**config.mk**
```make
export PLATFORM = ihp-sg13g2
export DESIGN_NAME = mem_access_unit
export DESIGN_NICKNAME = d
export VERILOG_FILES = /design/src/rtl/mem_access_unit.sv
export SDC_FILE = /design/constraint.sdc
export NUM_CORES = 1
export LEC_CHECK = 0
export BUFFER_PORTS_ARGS = -buffer_cell sg13g2_buf_2
export CELL_PAD_IN_SITES_DETAIL_PLACEMENT = 0
export CELL_PAD_IN_SITES_GLOBAL_PLACEMENT = 2
export CORE_MARGIN = 20
export CORE_UTILIZATION = 24
export DETAILED_ROUTE_END_ITERATION = 8
export PLACE_DENSITY = 0.92
export SYNTH_ARGS = -nofsm -noshare
export SYNTH_HDL_FRONTEND = slang
export SYNTH_SLANG_ARGS = --single-unit
```
**constraint.sdc**
```tcl
create_clock -name clk -period 2.76 [get_ports clk]
set_input_delay 0.552 -clock clk [delete_from_list [all_inputs] [get_ports clk]]
set_output_delay 0.552 -clock clk [all_outputs]
set_load 0.005 [all_outputs]
```
**src/rtl/mem_access_unit.sv**
```systemverilog
// Memory-stage load/store unit: RV32I loads/stores over a req/gnt/rvalid bus,
// with load formatting, upstream stall and alignment/encoding error flagging.
package mau_pkg;
    typedef logic [4:0] regName_t;
endpackage

module mem_access_unit
    import mau_pkg::*;
#(
    parameter int ADDR_W = 32
) (
    input  logic              clk,
    input  logic              rstN,
    input  logic              memWrite_MEM_In,
    input  logic              memRead_MEM_In,
    input  logic              regWrite_MEM_In,
    input  logic              memToRegWrite_MEM_In,
    input  logic [2:0]        func3_MEM_In,
    input  logic [31:0]       aluOut_MEM_In,
    input  logic [31:0]       aluSrc2_MEM_In,
    input  regName_t          rd_MEM_In,
    output logic              dmemReq,
    output logic              dmemWe,
    output logic [ADDR_W-1:0] dmemAddr,
    output logic [3:0]        dmemBe,
    output logic [31:0]       dmemWdata,
    input  logic              dmemGnt,
    input  logic              dmemRvalid,
    input  logic [31:0]       dmemRdata,
    output logic              stallMEM,
    output logic              memErr,
    output logic              regWrite_MEM_Out,
    output logic              memToRegWrite_MEM_Out,
    output logic [31:0]       aluOut_MEM_Out,
    output regName_t          rd_MEM_Out,
    output logic [31:0]       loadData_MEM_Out
);

    typedef enum logic [1:0] {IDLE, REQ, WAIT_RD, DONE} state_t;

    state_t      state;
    logic [31:0] load_q;
    logic        legal_f3;
    logic        aligned;
    logic        access;
    logic        issue;
    logic [3:0]  be_c;
    logic [31:0] wdata_c;
    logic [31:0] shifted;
    logic [15:0] half;
    logic [31:0] fmt;

    always_comb begin
        legal_f3 = 1'b0;
        case (func3_MEM_In)
            3'b000, 3'b001, 3'b010: legal_f3 = 1'b1;
            3'b100, 3'b101:         legal_f3 = memRead_MEM_In;
            default:                legal_f3 = 1'b0;
        endcase
        aligned = 1'b1;
        case (func3_MEM_In[1:0])
            2'b01:   aligned = ~aluOut_MEM_In[0];
            2'b10:   aligned = (aluOut_MEM_In[1:0] == 2'b00);
            default: aligned = 1'b1;
        endcase
        access = (memRead_MEM_In ^ memWrite_MEM_In) & legal_f3 & aligned;
    end

    // rstN gating makes the request and stall drop the moment reset asserts
    assign issue    = rstN & ((state == IDLE && access) || state == REQ);
    assign dmemReq  = issue;
    assign stallMEM = rstN & ((state == IDLE && access) ||
                              state == REQ || state == WAIT_RD);
    assign memErr   = rstN & (state == IDLE) &
                      (memRead_MEM_In | memWrite_MEM_In) & ~access;

    always_comb begin
        be_c    = 4'b1111;
        wdata_c = aluSrc2_MEM_In;
        if (memWrite_MEM_In) begin
            case (func3_MEM_In[1:0])
                2'b00: begin
                    be_c    = 4'b0001 << aluOut_MEM_In[1:0];
                    wdata_c = {4{aluSrc2_MEM_In[7:0]}};
                end
                2'b01: begin
                    be_c    = aluOut_MEM_In[1] ? 4'b1100 : 4'b0011;
                    wdata_c = {2{aluSrc2_MEM_In[15:0]}};
                end
                default: begin
                    be_c    = 4'b1111;
                    wdata_c = aluSrc2_MEM_In;
                end
            endcase
        end
    end

    assign dmemAddr  = {aluOut_MEM_In[ADDR_W-1:2], 2'b00};
    assign dmemWe    = issue & memWrite_MEM_In;
    assign dmemBe    = issue ? be_c : 4'b0000;
    assign dmemWdata = issue ? wdata_c : 32'h0;

    always_comb begin
        shifted = dmemRdata >> {aluOut_MEM_In[1:0], 3'b000};
        half    = aluOut_MEM_In[1] ? dmemRdata[31:16] : dmemRdata[15:0];
        case (func3_MEM_In)
            3'b000:  fmt = {{24{shifted[7]}}, shifted[7:0]};
            3'b001:  fmt = {{16{half[15]}}, half};
            3'b100:  fmt = {24'h0, shifted[7:0]};
            3'b101:  fmt = {16'h0, half};
            default: fmt = dmemRdata;
        endcase
    end

    always_ff @(posedge clk or negedge rstN) begin
        if (!rstN) begin
            state  <= IDLE;
            load_q <= 32'h0;
        end else begin
            case (state)
                IDLE, REQ: begin
                    if (state == REQ || access) begin
                        if (dmemGnt)
                            state <= memRead_MEM_In ? WAIT_RD : DONE;
                        else
                            state <= REQ;
                    end
                end
                WAIT_RD: begin
                    if (dmemRvalid) begin
                        load_q <= fmt;
                        state  <= DONE;
                    end
                end
                default: state <= IDLE;
            endcase
        end
    end

    assign regWrite_MEM_Out      = regWrite_MEM_In & ~memErr;
    assign memToRegWrite_MEM_Out = memToRegWrite_MEM_In;
    assign aluOut_MEM_Out        = aluOut_MEM_In;
    assign rd_MEM_Out            = rd_MEM_In;
    assign loadData_MEM_Out      = load_q;

endmodule
```
# --- Yosys cells after proc, flatten, opt, wreduce, memory -nomap -nowiden ---
# Index checks and enable logic that the tools add are counted.
word_totals:
  mem_bits_ro: 0
  ram_bits: 0
  n_memories: 0
  out_inout_bits: 143
  latch_bits: 0
  register_bits: 34
classes:
  n_reduce_logical: 13
  n_mul: 0
  mux: 16
  addsub: 0
  bitwise: 14
  n_eq_ne: 10
  div_mod_pow: 0
  order_cmp: 0
  shift: 2
ops:
  columns: ["op", "count"]
  rows:
  - ["one-hot mux 32 bit (4 select lines)", 1]
  - ["two-way mux 32 bit", 2]
  - ["one-hot mux 32 bit (2 select lines)", 1]
  - ["right shift 32 x 5 -> 8 bit", 1]
  - ["two-way mux 16 bit", 1]
  - ["two-way mux 4 bit", 3]
  - ["AND 1 bit", 9]
  - ["one-hot mux 4 bit (2 select lines)", 1]
  - ["== test 3 bit (second input constant)", 2]
  - ["zero test 2 bit", 3]
  - ["two-way mux 2 bit", 3]
  - ["== test 2 x 1 -> 1 bit (second input constant)", 2]
  - ["== test 2 bit (second input constant)", 2]
  - ["inequality test 2 bit (second input constant)", 2]
  - ["one-hot mux 1 bit (2 select lines)", 2]
  - ["one-hot mux 2 bit (2 select lines)", 1]
  - ["AND reduction 2 bit", 2]
  - ["OR reduction 2 bit", 2]
  - ["<< shifter 1 x 2 -> 4 bit (first input constant)", 1]
  - ["== test 3 x 1 -> 1 bit (second input constant)", 1]
  - ["== test 3 x 2 -> 1 bit (second input constant)", 1]
  - ["zero test 3 bit", 1]
  - ["logical OR 1 bit", 3]
  - ["NOT 1 bit", 3]
  - ["5 further kinds", 5]

# --- Depth between registers and ports, before layout ---
# Gate-level depths: netlist (run 1).
logic_depth:
  ltp_word: 9
  ltp_mapped: 7
  depth_no_buf: 4

# --- Least setup slack after synthesis (run 1) ---
# OpenSTA, ideal clock, no wires.
synth_timing:
  path_type: "input -> output"
  start: "input aluOut_MEM_In[1]"
  end: "output dmemWdata[22]"
  n_path_buf: 3
  slack_ns: 0.960
  path_stages: 7
  arrival_ns: 1.248
  t_required_ns: 2.208
  cell_sequence: "buf_4 > nor2_2 > a21oi_1 > a221oi_1 > buf_2 > buf_8 > and2_1"
synth_between:
  elab_chain_cells: 7
synth_lines:
  columns: ["item", "line_no", "rtl"]
  rows:
  - ["start, declared", "19", "input logic [31:0] aluOut_MEM_In,"]
  - ["zero test 2 bit", "63", "2'b10: aligned = (aluOut_MEM_In[1:0] == 2'b00);"]
  - ["one-hot mux 1 bit (2 select lines)", "61", "case (func3_MEM_In[1:0])"]
  - ["AND 1 bit", "66", "access = (memRead_MEM_In ^ memWrite_MEM_In) & legal_f3 & aligned;"]
  - ["logical AND 1 bit", "70", "assign issue = rstN & ((state == IDLE && access) || state == REQ);"]
  - ["logical OR 1 bit", "70", null]
  - ["AND 1 bit", "70", null]
  - ["named net dmemReq", "22", "output logic dmemReq,"]
  - ["two-way mux 32 bit", "101", "assign dmemWdata = issue ? wdata_c : 32'h0;"]
  - ["end, declared", "26", "output logic [31:0] dmemWdata,"]
# The timed path passes the listed nets, and every way through them passes these cells.

# --- Final worst setup path (run 1) ---
layout_timing:
  start: "input aluOut_MEM_In[0]"
  end: "output dmemWdata[9]"
layout_between:
  elab_chain_cells: 7
layout_lines:
  columns: ["item", "line_no"]
  rows:
  - ["zero test 2 bit / NOT 1 bit (equally long branches)", "63, 62"]
  - ["one-hot mux 1 bit (2 select lines) *", "61"]
  - ["AND 1 bit *", "66"]
  - ["logical AND 1 bit *", "70"]
  - ["logical OR 1 bit *", "70"]
  - ["AND 1 bit *", "70"]
  - ["two-way mux 32 bit *", "101"]
# Every way passes the cells marked *; elsewhere a longest branch is shown, timed or not.

==> flow_summary.toml, run 1 <==
[pwr]
p_sw_frac = 0.265
comb_power_share = 0.317
p_seq_frac = 0.502
power.switching_uw = 569
pwr-share-clk = 0.180
ir_worst_vdd_uv = 3230
p_leak_uw = 0.949
p_per_area_nw_per_um2 = 337
intPower_uw = 1580

[logic_synthesis]
yosysSeqAreaShare = 0.320
netlist_instances = 416
synth-seq-cells = 34
ys.flop_type = "dfrbpq_1"
synth_cell_type_count = 28
synth_area_per_cell_um2 = 12.5
ys_warn_count = 1
netlist_area_um2 = 5210

[floorplanning]
initial_core_util = 0.247
die_x_um = 187
die_y_um = 187
rows = 38
dieArea_um2 = 35100
core_um2 = 21100
boundaryPins = 255
taps = 0

[worst_setup_path]
reg2reg_from = "state[0]"
cp_slowest_cell = "a221oi_1"
cp_max_fo = 8
crit_type = "input pin to primary output"
path_common_cell = "buf_2"
start_kind = "input pin"
required_ns = 2.21
cp-end-kind = "primary output"
crit_chain = "buf_2, nor2_2, a21oi_1, a221oi_1, buf_1, and2_1, buf_2"
arrival_ns = 1.85
r2r_slack_ns = 1.50
critPathTopFamily = "compound AO/OA/AOI/OAI gates"
reg2reg_depth = 6
max_stage_delay_ns = 0.54
crit_buf_inv = 3
r2r_end = "loadData_MEM_Out[1]"

[grt]
grtUsagemetal2 = 0.136
grt_usage = 0.0617
grt_max_degree = 9
grt_first_pass_wirelength_mm = 23.9
antenna_found_initial = 0
grt_use_metal4 = 0.00580
top_usage_layer = "Metal2"
grtUsagemetal3 = 0.108
grt_pass1_vias = 3218
overflow = 0

[placement]
pre_cts_ws_ns = 0.257
io_buffers = 150
place_area_um2 = 6120
dp_cells = 512
gp_congestion = 0.608
hpwl_mm = 14.5

[cts]
cts_max_level = 3
cts_root_buffer = "buf_8"
cts_buffers = 9
cts_tree = "done"
clock_latency_ns = 0.17
cts_buffer_depth = 2
postCtsHoldBufs = 0
ctsResizeCount = 0
clk_pin_slew_ns = 0.03
clkSinkCount = 34
postCtsSetupBuffers = 0

[sta]
post-route-period-util = 0.871
drv_slew = 0
rsz0062_at_grt = "no"
final.setup.tns_ns = 0
setup_viol = 0
final_hold_viol_count = 0
skew_ns = 0.00157
fin_ws_ns = 0.356
drv_fanout = 0
fin_hold_ws_ns = 0.304
timing.fmax_mhz = 416
tightest_slew_ns = 0.623
min_period_ns = 2.40
slew_headroom = 0.752

[route]
vias = 3032
metal3_length_mm = 8.31
drt_iter0_drc = 111
wl_metal2_mm = 7.89
ant_nets = 0
dr_wl_metal4_um = 505
routed_wl_mm = 16.7
viasPerCell = 5.75
wl_per_cell_um = 31.7
drc = 0
first_pass_iters = 4

[layout]
synthToLayoutAreaGrowth_pct = 22.2
fin_cells = 527
nNetsFinal = 635
layout-drive-gt1-share = 0.309
final_common_cell = "buf_2"
mostFrequentLayoutCells = "buf_2, buf_1, inv_1"
final_area_um2 = 6370
fill_cells = 1471
antenna_cells = 0

[hold_path]
min_path_type = "flip-flop to flip-flop"
holdPathEnd = "loadData_MEM_Out[14]"
hold_start = "loadData_MEM_Out[14]"
whs_path_depth = 2

[run]
max-cap-violations = 0

[run_status]
outcome = "finished clean"
-- worst reg2reg max path: stages (launching register included) --
cell	delay, ns
dfrbpq_1	0.20
nand2b_1	0.11
nor2_1	0.21
buf_1	0.21
buf_1	0.19
nor2_1	0.07
a221oi_1	0.10
-- routing by layer --
metal,share of wire,vias up
Metal5,0,-
Metal3,0.50,94
Metal1,-,1565
Metal4,0.030,0
Metal2,0.47,1373
-- state kept, by name, indices dropped and copies added (netlist names) --
register / count
state: 2
loadData_MEM_Out: 32
-- cells in the mapped netlist, types with 2 or more instances --
library cell,n,area share
buf_1,84,0.12
or2_1,2,0.0035
nor2b_1,14,0.024
buf_2,9,0.016
nor2_2,2,0.0042
nand2_1,29,0.040
nand3_1,35,0.061
dfrbpq_1,34,0.32
a21oi_1,21,0.037
inv_1,30,0.031
o21ai_1,26,0.045
nand2b_1,12,0.021
a221oi_1,8,0.022
a21o_1,3,0.0073
buf_8,2,0.0091
mux2_1,25,0.087
and2_1,35,0.061
or3_1,7,0.017
nor3_1,2,0.0035
nor2_1,13,0.018
a22oi_1,16,0.033
-- layout make-up --
type                    instances  area (um2)  area share
clock buffers                   9         212      0.0333
clock inverters                 6        32.7     0.00513
multi-input cells             255        2620       0.412
inverters                      30         163      0.0256
flip-flops and latches         34        1670       0.262
repair buffers                191        1660       0.260
tie cells                       2        14.5     0.00228
-- through the flow --
| step | power, uW | utilization |
|---|---|---|
| after floorplan | 1410 | - |
| after global placement | 1760 | 0.290 |
| after detailed placement | 1780 | 0.290 |
| after CTS | 2170 | 0.302 |
| after global routing | 2270 | 0.302 |
| final | 2150 | 0.302 |
-- how the worst max path moves through the flow --
stage                                 from       endpoint  slack (ns)  cells past startpoint
final                     aluOut_MEM_In[0]   dmemWdata[9]        0.36                      7
after global placement    aluOut_MEM_In[0]   dmemWdata[6]        0.35                      7
after floorplan           aluOut_MEM_In[1]  dmemWdata[22]        0.96                      7
after CTS                 aluOut_MEM_In[0]  dmemWdata[31]        0.27                      7
after detailed placement  aluOut_MEM_In[0]  dmemWdata[31]        0.26                      7
after global routing      aluOut_MEM_In[0]  dmemWdata[24]        0.16                      7
-- power by group through the flow --
stage          combinational (uW)  sequential (uW)  clock [uW]
2_1_floorplan                 339             1070           0
3_3_place_gp                  684             1080           0
3_5_place_dp                  696             1080           0
4_1_cts                       698             1080         391
5_1_grt                       767             1100         410
6_report                      682             1080         388
-- kinds of logic after synthesis --
kind of cell    Yosys count  share of synthesized area
simple gates            154                      0.261
buf+inv                 126                      0.176
compound gates           75                      0.148
flops                    34                      0.320
mux                      26                     0.0944
other cells               1                    0.00139
(Power assumes the default switching activity.)
==> run 2, diff against run 1 <==
ABC_AREA = 1   (was default)
CORE_UTILIZATION = 23   (was 24)
PLACE_DENSITY = 0.91   (was 0.92)
==> flow_summary.toml, run 2 <==
[run_status]
outcome = "finished clean"

[sta]
setup_viol = 0
min_period_ns = 2.23
post-route-period-util = 0.810
drv_fanout = 0
final_hold_viol_count = 0
tightest_slew_ns = 0.433
slew_headroom = 0.827
fin_ws_ns = 0.525
rsz0062_at_grt = "no"
drv_slew = 0
fin_hold_ws_ns = 0.289
skew_ns = 0.00265
final.setup.tns_ns = 0
timing.fmax_mhz = 447

[logic_synthesis]
synth_cell_type_count = 24
synth_area_per_cell_um2 = 11.3
yosysSeqAreaShare = 0.312
yosys-top-cells-count = "buf_1, nand2_1, nor2b_1"
netlist_instances = 471
synth.most_common_cell = "buf_1"
yosysTopAreaCellShare = 0.312
synth_area_leaders = "dfrbpq_1, buf_1, nand2_1"
synth-seq-cells = 34
netlist_area_um2 = 5330
ys_warn_count = 1
ys.flop_type = "dfrbpq_1"
synth_top_area_cell = "dfrbpq_1"

[placement]
hpwl_mm = 14.6
place_area_um2 = 6220
gp_congestion = 0.494
io_buffers = 150
pre_cts_ws_ns = 0.520

[route]
drt_iter0_drc = 177
ant_nets = 0
viasPerCell = 5.69
wl_metal2_mm = 9.36
metal3_length_mm = 6.70
dr_wl_metal4_um = 756
wl_per_cell_um = 28.9
routed_wl_mm = 16.8
drc = 0
vias = 3310
first_pass_iters = 4

[grt]
grt_max_degree = 9
grt_first_pass_wirelength_mm = 24.1
overflow = 0
antenna_found_initial = 0
grt_pass1_vias = 3278
grt_usage = 0.0598

[pwr]
p_sw_frac = 0.264
p_leak_uw = 1.01
p_seq_frac = 0.474
pwr-share-clk = 0.172
p_per_area_nw_per_um2 = 350
power.switching_uw = 598
total_power_uw = 2270
ir_worst_vdd_uv = 5480
comb_power_share = 0.354
intPower_uw = 1670

[floorplanning]
boundaryPins = 255
rows = 39
die_x_um = 192
core_um2 = 22400
taps = 0
initial_core_util = 0.239
dieArea_um2 = 37000
die_y_um = 192

[worst_setup_path]
start_kind = "input pin"
crit_chain = "buf_2, inv_1, nand2_2, inv_2, nand2_1, nand3_1, nand2_1, nand3_1, buf_1, buf_1, nor2_1, buf_2"
cp_slowest_cell = "buf_1"
crit_type = "input pin to primary output"
cp-end-kind = "primary output"
arrival_ns = 1.68
reg2reg_depth = 9
required_ns = 2.21
max_stage_delay_ns = 0.17
r2r_slack_ns = 1.31
cp_max_fo = 8

[cts]
cts_root_buffer = "buf_8"
clock_latency_ns = 0.17
postCtsHoldBufs = 0
postCtsSetupBuffers = 0
clk_pin_slew_ns = 0.03
clkSinkCount = 34
ctsResizeCount = 0
cts_max_level = 3
cts_buffers = 9
cts_tree = "done"
cts_buffer_depth = 2

[layout]
largest_register_ffs = 32
final_area_um2 = 6470
antenna_cells = 0
synthToLayoutAreaGrowth_pct = 21.2
layout-drive-gt1-share = 0.284
mostFrequentLayoutCells = "buf_2, nand2_1, buf_1"
final_common_cell = "buf_2"
nNetsFinal = 690

[hold_path]
whs_path_depth = 2
min_path_type = "flip-flop to flip-flop"

[run]
max-cap-violations = 0
## run 2: metrics by stage
stage | cells | util
2_1_floorplan | 472 | -
3_3_place_gp | 567 | 0.278
3_5_place_dp | 567 | 0.278
4_1_cts | 582 | 0.289
5_1_grt | 582 | 0.289
6_report | 582 | 0.289
## run 2: layout make-up
type / instances / area [um2]
Inverter: 34 / 187
Fill cell: 1624 / 15900
Clock inverter: 6 / 32.7
Multi-Input combinational cell: 306 / 2700
Timing Repair Buffer: 191 / 1660
Tie cell: 2 / 14.5
Sequential cell: 34 / 1670
Clock buffer: 9 / 212
## run 2: power by group through the flow
stage	clock [uW]	sequential (uW)	combinational (uW)
after floorplan	0	1070	430
after global placement	0	1070	814
after detailed placement	0	1080	814
after CTS	397	1080	821
after global routing	416	1090	901
final	390	1070	803
## run 2: cell families after synthesis
logic type | after synthesis | share of synthesized area
other | 1 | 0.00136
flip-flops | 34 | 0.312
AND/OR/NAND/NOR | 234 | 0.365
buffers and inverters | 130 | 0.181
AO/OA/AOI/OAI | 72 | 0.140
## run 2: layer usage
metal,GRT usage,share of wire,vias to the layer above
Metal1,-,-,1676
Metal3,0.0841,0.40,121
Metal4,0.00244,0.045,0
Metal5,0,0,-
Metal2,0.162,0.56,1513
## run 2: worst max-delay path: cells and delay by family
kind	cells	cell delay, ns
buffers and inverters	6	0.67
AND/OR/NAND/NOR	6	0.46
## run 2: final timing paths
kind | start | endpoint
max in group asynchronous | rstN | loadData_MEM_Out[29]
hold / removal | loadData_MEM_Out[1] | loadData_MEM_Out[1]
min in group asynchronous | rstN | loadData_MEM_Out[11]
setup / recovery | func3_MEM_In[1] | dmemWdata[29]
setup reg to reg | state[1] | loadData_MEM_Out[19]
hold reg to reg | loadData_MEM_Out[1] | loadData_MEM_Out[1]
==> run 3, diff against run 2 <==
CORE_UTILIZATION = 22   (was 23)
PLACE_DENSITY = 0.87   (was 0.91)
clock period = 2.1 ns   (was 2.76 ns; I/O delays follow)
==> flow_summary.toml, run 3 (synthesized netlist as in run 2, its figures left out) <==
[layout]
fin_cells = 592
synthToLayoutAreaGrowth_pct = 22.7
final_util = 0.278
mostFrequentLayoutCells = "buf_2, nand2_1, buf_1"
antenna_cells = 0
final_common_cell = "buf_2"
layout-drive-gt1-share = 0.282
largest_register_ffs = 32
nNetsFinal = 700
fill_cells = 1706

[worst_setup_path]
max_stage_delay_ns = 0.18
cp-end-kind = "primary output"
cp_max_fo = 8
crit_chain = "buf_2, buf_1, nor2_1, inv_1, buf_1, buf_1, nand2_1, o21ai_1, nor2b_1, buf_2"
crit_type = "input pin to primary output"
arrival_ns = 1.48
required_ns = 1.68
start_kind = "input pin"
cp_slowest_cell = "buf_1"
path_common_cell = "buf_1"

[pwr]
pwr-share-clk = 0.170
total_power_uw = 2990
ir_worst_vdd_uv = 3940
p_seq_frac = 0.471
p_per_area_nw_per_um2 = 456
p_leak_uw = 1.08
power.switching_uw = 787
p_sw_frac = 0.263
intPower_uw = 2200
comb_power_share = 0.359

[sta]
rsz0062_at_grt = "no"
timing.fmax_mhz = 526
final.setup.tns_ns = 0
post-route-period-util = 0.906
skew_ns = 0.00197
setup_viol = 0
drv_slew = 0
min_period_ns = 1.90
slew_headroom = 0.866
final_hold_viol_count = 0
tightest_slew_ns = 0.337
drv_fanout = 0

[route]
first_pass_iters = 6
routed_wl_mm = 17.3
wl_metal2_mm = 9.62
dr_wl_metal4_um = 952
ant_nets = 0
drc = 0
drt_iter0_drc = 204
viasPerCell = 5.69
metal3_length_mm = 6.74
wl_per_cell_um = 29.2
vias = 3368

[floorplanning]
core_um2 = 23500
boundaryPins = 255
taps = 0
rows = 40
die_y_um = 196
initial_core_util = 0.227
die_x_um = 196
dieArea_um2 = 38300

[placement]
gp_congestion = 0.508
dp_cells = 577
hpwl_mm = 15.2
io_buffers = 150

[grt]
overflow = 0
grt_max_degree = 9
antenna_found_initial = 0
grt_first_pass_wirelength_mm = 24.6
grt_usage = 0.0584
grt_pass1_vias = 3363

[run]
max-cap-violations = 0

[cts]
cts_tree = "done"
clock_latency_ns = 0.17
clk_pin_slew_ns = 0.03
clkSinkCount = 34
cts_buffer_depth = 2
cts_max_level = 3
cts_buffers = 9
cts_root_buffer = "buf_8"

[run_status]
outcome = "finished clean"

[hold_path]
min_path_type = "flip-flop to flip-flop"
-- run 3: changes by cell type in the layout (fill, tap and decap cells not counted) --
cell / previous run / this run
buf_1: 41 / 49
buf_2: 150 / 152
-- run 3: critical path, delay by kind of cell --
family | cells | cell delay (ns)
simple gates | 3 | 0.28
compound gates | 1 | 0.05
buf+inv | 6 | 0.72
-- run 3: through the flow --
stage | cell area [um2] | hold slack (ns) | setup slack (ns)
3_3_place_gp | 6300 | 0.284 | 0.207
5_1_grt | 6540 | 0.308 | 0.0121
6_report | 6540 | 0.294 | 0.197
3_5_place_dp | 6300 | 0.284 | 0.184
2_1_floorplan | 5340 | 0.279 | 0.556
4_1_cts | 6540 | 0.294 | 0.183
-- run 3: cell type report --
cell class                 count  area [um2]  share of cell area
clock inverter                 6        32.7             0.00499
timing repair buffer         201        1730               0.265
inverter                      34         187              0.0286
tie                            2        14.5             0.00222
clock buffer                   9         212              0.0324
sequential                    34        1670               0.255
multi-input combinational    306        2700               0.412
-- run 3: worst paths after layout --
path	startpoint	endpoint	slack [ns]	depth (start not counted)
worst max-delay path	func3_MEM_In[1]	dmemWdata[19]	0.20	10
worst min-delay path	loadData_MEM_Out[0]	loadData_MEM_Out[0]	0.29	2
worst max register to register	state[1]	loadData_MEM_Out[11]	0.74	8
worst min register to register	loadData_MEM_Out[0]	loadData_MEM_Out[0]	0.29	2
max in group asynchronous	rstN	loadData_MEM_Out[31]	0.90	4
min in group asynchronous	rstN	loadData_MEM_Out[8]	0.68	2
-- run 3: timing repair --
action	CTS	global route
resized for setup	0	1
hold buffers	0	0
setup buffers	0	0
endpoints found under the setup margin	0	1
-- run 3: power groups by stage --
stage / Clock, uW / Combinational, uW / Sequential, uW
6_report: 508 / 1070 / 1410
5_1_grt: 546 / 1200 / 1430
4_1_cts: 516 / 1100 / 1410
3_5_place_dp: 0 / 1090 / 1420
3_3_place_gp: 0 / 1080 / 1410
2_1_floorplan: 0 / 565 / 1400
-- run 3: layer usage --
layer	GRT usage	up-vias	part of all wire
Metal5	0	-	0
Metal4	0.00265	0	0.055
Metal3	0.0826	150	0.39
Metal2	0.157	1516	0.56
Metal1	-	1702	-
